$ cat config.mk
export PLATFORM = asap7
export DESIGN_NAME = computer_mc
export DESIGN_NICKNAME = d
export VERILOG_FILES = /design/src/rtl/computer_mc.sv
export SDC_FILE = /design/constraint.sdc
export NUM_CORES = 1
export LEC_CHECK = 0
export BUFFER_PORTS_ARGS = -buffer_cell BUFx3_ASAP7_75t_R
export CAP_MARGIN = 0
export CORE_AREA = 1 1 16.3 16.5
export CORNER = BC
export DETAILED_ROUTE_END_ITERATION = 7
export DIE_AREA = 0 0 17.3 17.5
export PLACE_DENSITY = 0.55
export SLEW_MARGIN = 40
export SYNTH_ARGS = -nofsm -noshare
export SYNTH_HDL_FRONTEND = slang
export SYNTH_SLANG_ARGS = --single-unit
$ cat constraint.sdc
# times in ps, capacitances in fF
create_clock -name clk -period 1025 [get_ports clk]
set_clock_uncertainty 15 [all_clocks]
set_input_delay 307.5 -clock clk [delete_from_list [all_inputs] [get_ports clk]]
set_output_delay 307.5 -clock clk [all_outputs]
set_load 10 [all_outputs]
$ cat src/rtl/computer_mc.sv
// computer_mc: multi-cycle register computer with FETCH/EXEC/MEM/HALTED sequencing.
// Instruction and data memories are external, behind req/ack handshakes, so
// wait-stated memories are supported.
// Ports:
//   clk, rst                      clock, synchronous active-high reset
//   imem_req/addr/ack/rdata       instruction fetch handshake (addr = PC)
//   dmem_req/we/addr/wdata/ack/rdata  data access handshake
//   pc_out                        current PC
//   alu_out                       last ALU result (ops 3..9)
//   status                        {Z,N,C,V}
//   halted                        core stopped until reset
module computer_mc #(
  parameter int unsigned DW   = 8,
  parameter int unsigned AW   = 8,
  parameter int unsigned NREG = 4,
  localparam int unsigned RW  = $clog2(NREG),
  localparam int unsigned IW  = 4 + 2 * RW + DW
) (
  input  logic          clk,
  input  logic          rst,
  output logic          imem_req,
  output logic [AW-1:0] imem_addr,
  input  logic          imem_ack,
  input  logic [IW-1:0] imem_rdata,
  output logic          dmem_req,
  output logic          dmem_we,
  output logic [AW-1:0] dmem_addr,
  output logic [DW-1:0] dmem_wdata,
  input  logic          dmem_ack,
  input  logic [DW-1:0] dmem_rdata,
  output logic [AW-1:0] pc_out,
  output logic [DW-1:0] alu_out,
  output logic [3:0]    status,
  output logic          halted
);

  localparam logic [3:0] OP_NOP  = 4'h0;
  localparam logic [3:0] OP_MOVK = 4'h1;
  localparam logic [3:0] OP_MOV  = 4'h2;
  localparam logic [3:0] OP_ADD  = 4'h3;
  localparam logic [3:0] OP_SUB  = 4'h4;
  localparam logic [3:0] OP_AND  = 4'h5;
  localparam logic [3:0] OP_OR   = 4'h6;
  localparam logic [3:0] OP_XOR  = 4'h7;
  localparam logic [3:0] OP_ADDK = 4'h8;
  localparam logic [3:0] OP_SHL  = 4'h9;
  localparam logic [3:0] OP_LD   = 4'hA;
  localparam logic [3:0] OP_ST   = 4'hB;
  localparam logic [3:0] OP_LDR  = 4'hC;
  localparam logic [3:0] OP_JMP  = 4'hD;
  localparam logic [3:0] OP_JZ   = 4'hE;
  localparam logic [3:0] OP_HALT = 4'hF;

  typedef enum logic [1:0] {S_FETCH, S_EXEC, S_MEM, S_HALTED} state_t;

  state_t          state, state_nxt;
  logic [IW-1:0]   ir;
  logic [AW-1:0]   pc;
  logic [DW-1:0]   rf [NREG];

  logic [3:0]      op;
  logic [RW-1:0]   rd, rs;
  logic [DW-1:0]   k;
  logic [DW-1:0]   rd_val, rs_val;
  logic [DW-1:0]   op_b, alu_res;
  logic [DW:0]     sum;
  logic            alu_c, alu_v, alu_upd;

  // Instruction field decode
  assign op     = ir[IW-1 -: 4];
  assign rd     = ir[IW-5 -: RW];
  assign rs     = ir[IW-5-RW -: RW];
  assign k      = ir[DW-1:0];
  assign rd_val = rf[rd];
  assign rs_val = rf[rs];

  assign imem_addr = pc;
  assign pc_out    = pc;

  // ALU: result and flags for ops 3..9
  always_comb begin
    op_b    = (op == OP_ADDK) ? k : rs_val;
    sum     = '0;
    alu_res = '0;
    alu_c   = 1'b0;
    alu_v   = 1'b0;
    alu_upd = 1'b1;
    case (op)
      OP_ADD, OP_ADDK: begin
        sum     = {1'b0, rd_val} + {1'b0, op_b};
        alu_res = sum[DW-1:0];
        alu_c   = sum[DW];
        alu_v   = (rd_val[DW-1] == op_b[DW-1]) && (alu_res[DW-1] != rd_val[DW-1]);
      end
      OP_SUB: begin
        alu_res = rd_val - op_b;
        alu_c   = rd_val < op_b;
        alu_v   = (rd_val[DW-1] != op_b[DW-1]) && (alu_res[DW-1] != rd_val[DW-1]);
      end
      OP_AND:  alu_res = rd_val & op_b;
      OP_OR:   alu_res = rd_val | op_b;
      OP_XOR:  alu_res = rd_val ^ op_b;
      OP_SHL: begin
        alu_res = rd_val << 1;
        alu_c   = rd_val[DW-1];
      end
      default: alu_upd = 1'b0;
    endcase
  end

  // State register
  always_ff @(posedge clk) begin
    if (rst) state <= S_FETCH;
    else     state <= state_nxt;
  end

  // Next-state logic
  always_comb begin
    state_nxt = state;
    case (state)
      S_FETCH: if (imem_ack) state_nxt = S_EXEC;
      S_EXEC: begin
        if (op == OP_LD || op == OP_ST || op == OP_LDR) state_nxt = S_MEM;
        else if (op == OP_HALT)                         state_nxt = S_HALTED;
        else                                            state_nxt = S_FETCH;
      end
      S_MEM:    if (dmem_ack) state_nxt = S_FETCH;
      S_HALTED: state_nxt = S_HALTED;
      default:  state_nxt = S_FETCH;
    endcase
  end

  // Output decode; requests are suppressed during reset
  always_comb begin
    imem_req = 1'b0;
    dmem_req = 1'b0;
    halted   = 1'b0;
    case (state)
      S_FETCH:  imem_req = !rst;
      S_MEM:    dmem_req = !rst;
      S_HALTED: halted   = 1'b1;
      default:  ;
    endcase
  end

  // Datapath: IR, PC, register file, flags and data-bus latches
  always_ff @(posedge clk) begin
    if (rst) begin
      ir         <= '0;
      pc         <= '0;
      alu_out    <= '0;
      status     <= '0;
      dmem_we    <= 1'b0;
      dmem_addr  <= '0;
      dmem_wdata <= '0;
      for (int i = 0; i < int'(NREG); i++) rf[i] <= '0;
    end else begin
      case (state)
        S_FETCH: if (imem_ack) ir <= imem_rdata;
        S_EXEC: begin
          if (alu_upd) begin
            rf[rd]  <= alu_res;
            alu_out <= alu_res;
            status  <= {alu_res == '0, alu_res[DW-1], alu_c, alu_v};
            pc      <= pc + AW'(1);
          end else begin
            case (op)
              OP_NOP:  pc <= pc + AW'(1);
              OP_MOVK: begin rf[rd] <= k;      pc <= pc + AW'(1); end
              OP_MOV:  begin rf[rd] <= rs_val; pc <= pc + AW'(1); end
              OP_LD: begin
                dmem_we   <= 1'b0;
                dmem_addr <= AW'(k);
              end
              OP_ST: begin
                dmem_we    <= 1'b1;
                dmem_addr  <= AW'(k);
                dmem_wdata <= rd_val;
              end
              OP_LDR: begin
                dmem_we   <= 1'b0;
                dmem_addr <= AW'(rs_val);
              end
              OP_JMP:  pc <= AW'(k);
              OP_JZ:   pc <= status[3] ? AW'(k) : pc + AW'(1);
              default: ;
            endcase
          end
        end
        S_MEM: begin
          if (dmem_ack) begin
            if (!dmem_we) rf[rd] <= dmem_rdata;
            pc <= pc + AW'(1);
          end
        end
        default: ;
      endcase
    end
  end

endmodule
**Word-level counts from Yosys, hierarchy flattened**

Memories as Yosys holds them, arrays and structs flattened. A register that Yosys moved wholly into a read port is not among the register bits.
Index checks and enable logic that the tools add are counted.

- Add/subtract/negate cells: 3
- $lt $le $gt $ge: 1
- Equal/unequal tests: 25
- Muxes and demuxes: 51
- Bitwise logic cells: 7
- Reductions and logical operators: 24

Operators by type and width:

| operator | number |
|---|---|
| $mux W8 | 8 |
| $pmux W8 S6 | 1 |
| $eq A4 B4 Y1 const B | 8 |
| $pmux W8 S2 | 2 |
| $mux W1 | 26 |
| $pmux W8 S3 | 1 |
| $mux W2 | 9 |
| $eq A4 B3 Y1 const B | 4 |
| $reduce_and A3 Y1 | 4 |
| $add A8 B8 Y9 | 1 |
| $add A8 B1 Y8 const B | 1 |
| $and A8 B8 Y8 | 1 |
| $eq A4 B2 Y1 const B | 2 |
| $logic_not A8 Y1 | 1 |
| $lt A8 B8 Y1 | 1 |
| $or A8 B8 Y8 | 1 |
| $pmux W2 S4 | 1 |
| $reduce_or A8 Y1 | 1 |
| $sub A8 B8 Y8 | 1 |
| $xor A8 B8 Y8 | 1 |
| $reduce_or A7 Y1 | 1 |
| $reduce_and A2 Y1 | 3 |
| $reduce_bool A2 Y1 | 3 |
| $reduce_or A2 Y1 | 3 |
| 17 further kinds | 26 |

- Flip-flop bits (word level): 55
- Bits in writable memories: 32
- Bits of input ports: 28
- Output and inout bits: 48
- Word-level logic and storage cells: 120
- Memories kept: 1

Memories:

| name | depth | width | rd ports | clocked after Yosys merged registers in | wr ports | line | text |
|---|---|---|---|---|---|---|---|
| rf | 4 | 8 | 2 | 2 | 4 | 59 | `logic [DW-1:0] rf [NREG];` |

**Depth between registers and ports, before layout**

Gate-level depths: netlist of run 1.

- Depth after elaboration: 12
- Gate-level depth with buffers: 16

**Worst setup path after synthesis of run 1**

OpenSTA, ideal clock, no wires.

- Kind: input to output
- From: input port rst
- To: output port imem_req
- Arrival: 396.4 ps
- Slack: 306.1 ps
- Cell stages on the path: 3
- Buffers on the path: 1
- Cell sequence: INVx1 -> BUFx2 -> AND3x1

- Word-level cells in the longest chain between the ends: 2

RTL lines:

| what | line | text |
|---|---|---|
| start, declared | 20 | `input logic rst,` |
| $logic_not A1 Y1 | 139 | `S_FETCH: imem_req = !rst;` |
| $mux W1 | 138 | `case (state)` |
| end, declared | 21 | `output logic imem_req,` |

No other way between the ends.

**Worst setup path after layout of run 1**

- From: input port rst
- To: output port dmem_req

- Word-level cells in the longest chain between the ends: 2

RTL lines:

| what | line | text |
|---|---|---|
| $logic_not A1 Y1 | 140 | `S_MEM: dmem_req = !rst;` |
| $mux W1 | 138 |  |
| end, declared | 25 | `output logic dmem_req,` |

No other way between the ends.

==> results of run 1 <==
-- power groups by stage --
stage                     sequential, mW  clock, mW  combinational [mW]
after floorplan                    0.148          0               0.115
after global placement             0.154          0               0.125
after CTS                          0.147     0.0816               0.128
after detailed placement           0.152          0               0.128
after global routing               0.147     0.0851               0.133
final                              0.147     0.0802               0.129
-- Yosys cell counts, types with 2 or more instances --
master     n  area, um2
INVx1     98       4.29
DFFHQNx1  90       26.2
OA211x2   84       9.80
NAND2x1   72       6.30
AO21x1    51       4.46
BUFx2     45       3.28
OA21x2    39       3.98
OR3x1     33       2.89
AND2x2    26       2.27
OR2x2     25       2.19
AND3x1    24       2.10
NOR2x1    24       2.10
OAI21x1   23       2.68
AO32x1    15       1.75
AOI211x1  11       1.92
OR4x1     11       1.12
AO221x1   10       1.46
XNOR2x2    9       1.44
MAJx2      8       1.05
OA31x2     7       1.53
OAI22x1    7       1.02
AOI21x1    6      0.700
OR5x1      5      0.583
BUFx3      4      0.350
BUFx6f     4      0.583
AND4x1     3      0.306
AO222x2    3      0.525
AO22x1     3      0.394
OA22x2     3      0.437
XOR2x2     3      0.481
BUFx12f    2      0.525
FAx1       2      0.408
NOR3x1     2      0.321
XNOR2x1    2      0.350
-- sequential cells by signal (all words and copies together) (netlist names), 2 cells and up, named ones only --
signal,cells
alu_out,7
dmem_addr,8
dmem_wdata,8
imem_addr,8
ir,16
rf,32
state,2
status,4
-- worst paths after layout --
check | start | to | slack [ps]
hold reg to reg | dmem_addr[2] | dmem_addr[2] | 26
setup / recovery | rst | dmem_req | 234
setup reg to reg | ir[15] | rf[1][6] | 565
hold / removal | dmem_addr[2] | dmem_addr[2] | 26
-- cells by family after synthesis --
| logic type | count (synthesis) | synth area share |
|---|---|---|
| compound gates | 268 | 0.347 |
| fa+ha+maj | 10 | 0.0159 |
| buf+inv | 154 | 0.0995 |
| flops | 90 | 0.287 |
| simple gates | 229 | 0.226 |
| xor+xnor | 14 | 0.0248 |
-- through the flow --
stage	worst slack, ps	util	hold slack, ps
2_1_floorplan	306	-	24.0
3_3_place_gp	235	0.413	26.0
3_5_place_dp	232	0.417	25.3
4_1_cts	232	0.425	26.3
5_1_grt	226	0.425	28.2
6_report	234	0.425	26.2
-- routing by layer --
layer  share of wire  vias to the layer above  routed length, um
M1                 -                     2779                  -
M3              0.49                      376               1100
M7                 0                        -                  0
M2              0.41                     4020                933
M6                 0                        0                  0
M5             0.024                        0                 55
M4             0.070                       60                158
-- final cells by class --
class,instances,area share
clock buffer,10,0.0104
clock inverter,6,0.00994
inverter,99,0.0439
multi-input combinational,521,0.564
sequential,90,0.263
tap,114,0.0333
timing repair buffer,82,0.0754
==> flow_summary.toml, run 1 <==
[sta]
max_slew.worst_pin.slew_ps = 144
min_period_over_period = 0.771
setup_tns_ps = 0
maxSlewViolCount = 0
hold_violations = 0
min_period_ps = 791
setup_viol = 0
max_slew_margin = 0.549
rsz0062_at_grt = "no"
max_freq_mhz = 1270

[floorplanning]
rows = 57
die_y_um = 17.5
start_util = 0.391
die_w_um = 17.3
io_pins = 76
dieArea_um2 = 303
core_um2 = 234

[final_layout]
mostFrequentLayoutCells = "INVx1, DFFHQNx1, OA211x2"
area_delta_synth_final_pct = 8.88
final_area_um2 = 99.7
final_common_cell = "INVx1"
fill_cells = 1231
diodes = 0
ff_latch_area_um2 = 26.2
instances_no_fill = 922
finalNetCount = 833
drive_gt1_frac = 0.389
multiInputGateArea_um2 = 56.2

[yosys]
synthArstFlopShare = 0
syn-num-nets = 795
ys_types = 45
synth_flop_cell = "DFFHQNx1"
synth_seq_cells = 90
synth_area_um2 = 91.6
syn_avg_cell_area_um2 = 0.120
seq_area_frac_synth = 0.287
synthCells = 765
yosys_warnings = 1

[pwr]
leakage_nw = 68.8
power_mw = 0.356
ir_drop_mv = 1.09
seq_power_share = 0.413
pwr-share-comb = 0.362
intPower_mw = 0.226
power_density_nw_per_um2 = 3570
p_sw_frac = 0.366
p_clk_frac = 0.226
p_sw_mw = 0.130

[worst_setup_path]
cp_max_fo = 32
crit_top_cell = "BUFx3"
crit_path_cell_trace = "BUFx3, INVx1, AND3x1, BUFx3"
reg2regPathDepth = 14
cp_num_cells = 4
required_ps = 703
cp_slowest_cell = "INVx1"
critPathArrivalTime_ps = 468
start_kind = "input pin"
crit_family = "buffers and inverters"
crit_type = "in -> out"
cp-end-kind = "primary output"
critPathBufInv = 3
max_stage_delay_ps = 73

[placed_design]
place_area_um2 = 97.7
dp_cells = 906
gp_congestion = 0.552
dp_hpwl_um = 1780
port_buffers = 75

[hold_path]
holdPathStages = 1
min_path_type = "reg -> reg"

[route]
wl_per_cell_um = 2.44
ant_nets = 0
firstDrtPassIters = 4
routed_wirelength_um = 2250
vias_per_cell = 7.85
drc = 0
drtIter0Drc = 139
dr_total_vias = 7235

[clock_tree]
cts_buffers = 9
htreeDepth = 3
clk_pin_slew_worst_paths_ps = 22
clockBufferDepth = 2
cts_sinks = 90
cts_resized = 0
clock_latency_ps = 51
post-cts-setup-buffers = 0
cts_hold_buf = 0
clockRootBuffer = "BUFx4"
cts_tree = "done"

[global_route]
grt_pass1_vias = 6553
grt_usage = 0.0895
grt_overflow_total = 0
gr-usage-m4 = 0.0169
grt.busiest_layer = "M2"
grt_use_m2 = 0.217
grt_max_degree = 33
grt_pass1_wl_um = 3470
grt_use_m3 = 0.180

[run_status]
outcome = "completed"

[job]
maxCapViolations = 0
No activity file was read; power rests on OpenSTA's default activity.
==> run 2, diff against run 1 <==
Clock period 1025 ps to 755 ps, I/O delays scaled along.
==> flow_summary.toml, run 2 (synthesis gave the netlist of run 1 again) <==
[global_route]
grt_max_degree = 56
grt_pass1_vias = 6479
grt_usage = 0.0889
grt_pass1_wl_um = 3450
grt_use_m3 = 0.177
gr-usage-m4 = 0.0191
grt_use_m2 = 0.214
grt_overflow_total = 0
grt.busiest_layer = "M2"

[clock_tree]
htreeDepth = 3
post-cts-setup-buffers = 0
clockBufferDepth = 2
clk_pin_slew_worst_paths_ps = 21
cts_resized = 0
cts_hold_buf = 0
clock_latency_ps = 51
cts_sinks = 90
cts_buffers = 9
clockRootBuffer = "BUFx4"
cts_tree = "done"

[final_layout]
reg_top3 = "rf (32), ir (16)"
area_delta_synth_final_pct = 9.25
regMostFlops = "rf"
final_common_cell = "INVx1"
instances_no_fill = 922
final_area_um2 = 100
finalNetCount = 833
mostFrequentLayoutCells = "INVx1, DFFHQNx1, OA211x2"
fill_cells = 1188
drive_gt1_frac = 0.389
largest_reg_flops = 32
diodes = 0

[route]
drc = 0
firstDrtPassIters = 4
routed_wirelength_um = 2260
dr_total_vias = 7305
ant_nets = 0
wl_m3_um = 1090
wl_m4_um = 158
drt-m2-wl_um = 949
wl_per_cell_um = 2.45
drtIter0Drc = 153
vias_per_cell = 7.92

[sta]
maxSlewViolCount = 0
setup_tns_ps = 0
setup_ws_ps = 146
rsz0062_at_grt = "no"
hold_violations = 0
max_slew_margin = 0.554
min_period_over_period = 0.807
max_slew.worst_pin.slew_ps = 143
setup_viol = 0
max_freq_mhz = 1640
min_period_ps = 609

[floorplanning]
core_um2 = 234
io_pins = 76
die_w_um = 17.3
start_util = 0.391
dieArea_um2 = 303
rows = 57
die_y_um = 17.5

[placed_design]
place_area_um2 = 97.7
port_buffers = 75
dp_hpwl_um = 1770
dp_cells = 906
pre_cts_ws_ps = 142
gp_congestion = 0.574

[worst_setup_path]
crit_type = "in -> out"
reg2reg_setup_slack_ps = 297
cp-end-kind = "primary output"
required_ps = 514
critPathArrivalTime_ps = 368
crit_start = "rst"
start_kind = "input pin"
cp_max_fo = 55
rr_startpoint = "ir[15]"

[pwr]
pwr-share-comb = 0.351
intPower_mw = 0.322
leakage_nw = 69.2
power_density_nw_per_um2 = 4980
seq_power_share = 0.400
p_sw_mw = 0.177
p_clk_frac = 0.249
power_mw = 0.498
p_sw_frac = 0.354
ir_drop_mv = 2.51

[hold_path]
holdCritStartpoint = "dmem_addr[2]"
min_path_type = "reg -> reg"

[job]
maxCapViolations = 0

[run_status]
outcome = "completed"
## run 2: changes by cell type in the layout (fill, tap and decap cells not counted)
cell          delta
BUFx2            +1
BUFx24           +1
BUFx4f           -1
CKINVDCx5p33     -1
CKINVDCx6p67     +1
INVx5            -2
INVx6            +1
## run 2: worst max-delay path, cell delays in order
cell    delay, ps
BUFx3          29
INVx1          14
BUFx3          43
AND3x1         27
BUFx3          23
## run 2: metal layers
| layer | vias up | share of wire |
|---|---|---|
| M1 | 2780 | - |
| M5 | 0 | 0.025 |
| M3 | 388 | 0.48 |
| M6 | 0 | 0 |
| M2 | 4079 | 0.42 |
| M7 | - | 0 |
| M4 | 58 | 0.070 |
## run 2: power groups by stage
stage | clock, mW | sequential, mW | combinational, mW
final | 0.124 | 0.199 | 0.175
after global routing | 0.131 | 0.200 | 0.181
after CTS | 0.127 | 0.199 | 0.174
after detailed placement | 0 | 0.207 | 0.173
after global placement | 0 | 0.209 | 0.170
after floorplan | 0 | 0.200 | 0.156
## run 2: layout make-up
type                       count  area [um2]  area share
inverter                      99        4.37      0.0437
clock inverter                 5       0.933     0.00933
tap                          114        3.32      0.0332
sequential                    90        26.2       0.262
multi-input combinational    521        56.2       0.562
clock buffer                  11        1.43      0.0143
timing repair buffer          82        7.52      0.0752
## run 2: through the flow
step	hold slack [ps]	utilization
floorplan	24.0	-
global placement	25.9	0.413
detailed placement	25.3	0.417
CTS	26.1	0.427
global route	28.0	0.427
finish	25.9	0.427
## run 2: path summary, 6_finish.rpt
check	end	depth (start not counted)
hold reg to reg	dmem_addr[2]	1
setup reg to reg	rf[1][6]	14
setup / recovery	dmem_req	5
hold / removal	dmem_addr[2]	1
==> run 3, diff against run 2 <==
Clock period 755 ps to 590 ps, I/O delays scaled along.
==> flow_summary.toml, run 3 (synthesis gave the netlist of run 1 again) <==
[run_status]
outcome = "completed"

[floorplanning]
io_pins = 76
rows = 57
dieArea_um2 = 303
core_um2 = 234
die_y_um = 17.5
die_w_um = 17.3
start_util = 0.391

[final_layout]
largest_reg_flops = 32
mostFrequentLayoutCells = "INVx1, DFFHQNx1, OA211x2"
final_common_cell = "INVx1"
area_delta_synth_final_pct = 8.95
fin_util = 0.426
reg_top3 = "rf (32), ir (16)"
fill_cells = 1189
drive_gt1_frac = 0.387
regMostFlops = "rf"
diodes = 0
finalNetCount = 832

[worst_setup_path]
cp_max_fo = 32
reg2reg_setup_slack_ps = 153
max_stage_delay_ps = 29
critPathBufInv = 3
required_ps = 398
critPathArrivalTime_ps = 277
cp-end-kind = "primary output"
start_kind = "input pin"
rr_startpoint = "ir[14]"
crit_path_cell_trace = "BUFx3, INVx1, AND3x1, BUFx3"
crit_start = "rst"
timing.critical_path.to = "dmem_req"
crit_family = "buffers and inverters"
crit_type = "in -> out"
crit_top_cell = "BUFx3"
r2r-end = "rf[0][6]"
cp_num_cells = 4
reg2regPathDepth = 12
cp_slowest_cell = "BUFx3"

[global_route]
grt_usage = 0.0912
grt_use_m3 = 0.186
grt_pass1_wl_um = 3510
grt_pass1_vias = 6497
grt_overflow_total = 0
grt_use_m2 = 0.217
grt.busiest_layer = "M2"
grt_max_degree = 54
gr-usage-m4 = 0.0187

[clock_tree]
htreeDepth = 3
cts_sinks = 90
post-cts-setup-buffers = 0
clockRootBuffer = "BUFx4"
clk_pin_slew_worst_paths_ps = 24
clock_latency_ps = 52
clockBufferDepth = 2
cts_tree = "done"
cts_buffers = 9
cts_hold_buf = 0
cts_resized = 0

[route]
dr_total_vias = 7244
drc = 0
firstDrtPassIters = 4
drtIter0Drc = 195
wl_m4_um = 162
wl_per_cell_um = 2.51
routed_wirelength_um = 2310
drt-m2-wl_um = 960
wl_m3_um = 1140
vias_per_cell = 7.87
ant_nets = 0

[pwr]
p_sw_frac = 0.360
p_clk_frac = 0.257
ir_drop_mv = 1.84
pwr-share-comb = 0.348
intPower_mw = 0.410
seq_power_share = 0.395
power_mw = 0.642
leakage_nw = 68.7
power_density_nw_per_um2 = 6430
p_sw_mw = 0.231

[placed_design]
pre_cts_ws_ps = 118
port_buffers = 75
dp_hpwl_um = 1810
gp_congestion = 0.567

[hold_path]
min_path_type = "reg -> reg"
holdPathStages = 1

[sta]
maxSlewViolCount = 0
min_period_ps = 469
hold_violations = 0
min_period_over_period = 0.796
setup_tns_ps = 0
max_slew_margin = 0.608
hold_slack_ps = 26.2
max_slew.worst_pin.slew_ps = 125
max_freq_mhz = 2130
rsz0062_at_grt = "no"
setup_viol = 0
setup_ws_ps = 121

[job]
maxCapViolations = 0
run 3: stage by stage:
step	std cells	area (um2)
finish	920	99.8
global route	920	99.8
CTS	920	99.8
detailed placement	905	97.4
global placement	903	97.1
floorplan	765	91.6
run 3: final cells by class:
class	instances	area, um2	area share
clock buffers	10	1.36	0.0136
clock inverters	5	1.05	0.0105
inverters	99	4.37	0.0438
multi-input cells	521	56.2	0.563
flip-flops and latches	90	26.2	0.263
well taps	114	3.32	0.0333
repair buffers	81	7.20	0.0722
run 3: power by group through the flow:
stage | clock network, mW | logic [mW] | registers (mW)
after CTS | 0.167 | 0.222 | 0.254
final | 0.165 | 0.223 | 0.254
after floorplan | 0 | 0.200 | 0.256
after global routing | 0.172 | 0.231 | 0.255
after global placement | 0 | 0.220 | 0.263
after detailed placement | 0 | 0.221 | 0.263
run 3: worst min path at each step:
stage / start / to
6_report: dmem_addr[1] / dmem_addr[1]
5_1_grt: dmem_addr[4] / dmem_addr[4]
4_1_cts: dmem_addr[4] / dmem_addr[4]
3_5_place_dp: dmem_addr[7] / dmem_addr[7]
3_3_place_gp: dmem_addr[7] / dmem_addr[7]
2_1_floorplan: dmem_addr[6] / dmem_addr[6]
run 3: worst register-to-register path, stage delays in order (launching register included):
cell and delay, ps:
DFFHQNx1 75, INVx1 52, OR4x1 37, OA31x2 29
NAND2x1 20, FAx1 25, OA21x2 21, OA33x2 29
MAJx2 21, AO221x1 21, AO221x1 31, OR3x1 34
AO32x1 27
run 3: per-layer routing:
layer / up-vias / share of wire
M1: 2777 / -
M2: 4043 / 0.42
M3: 364 / 0.49
M4: 60 / 0.070
M5: 0 / 0.023
M6: 0 / 0
M7: - / 0
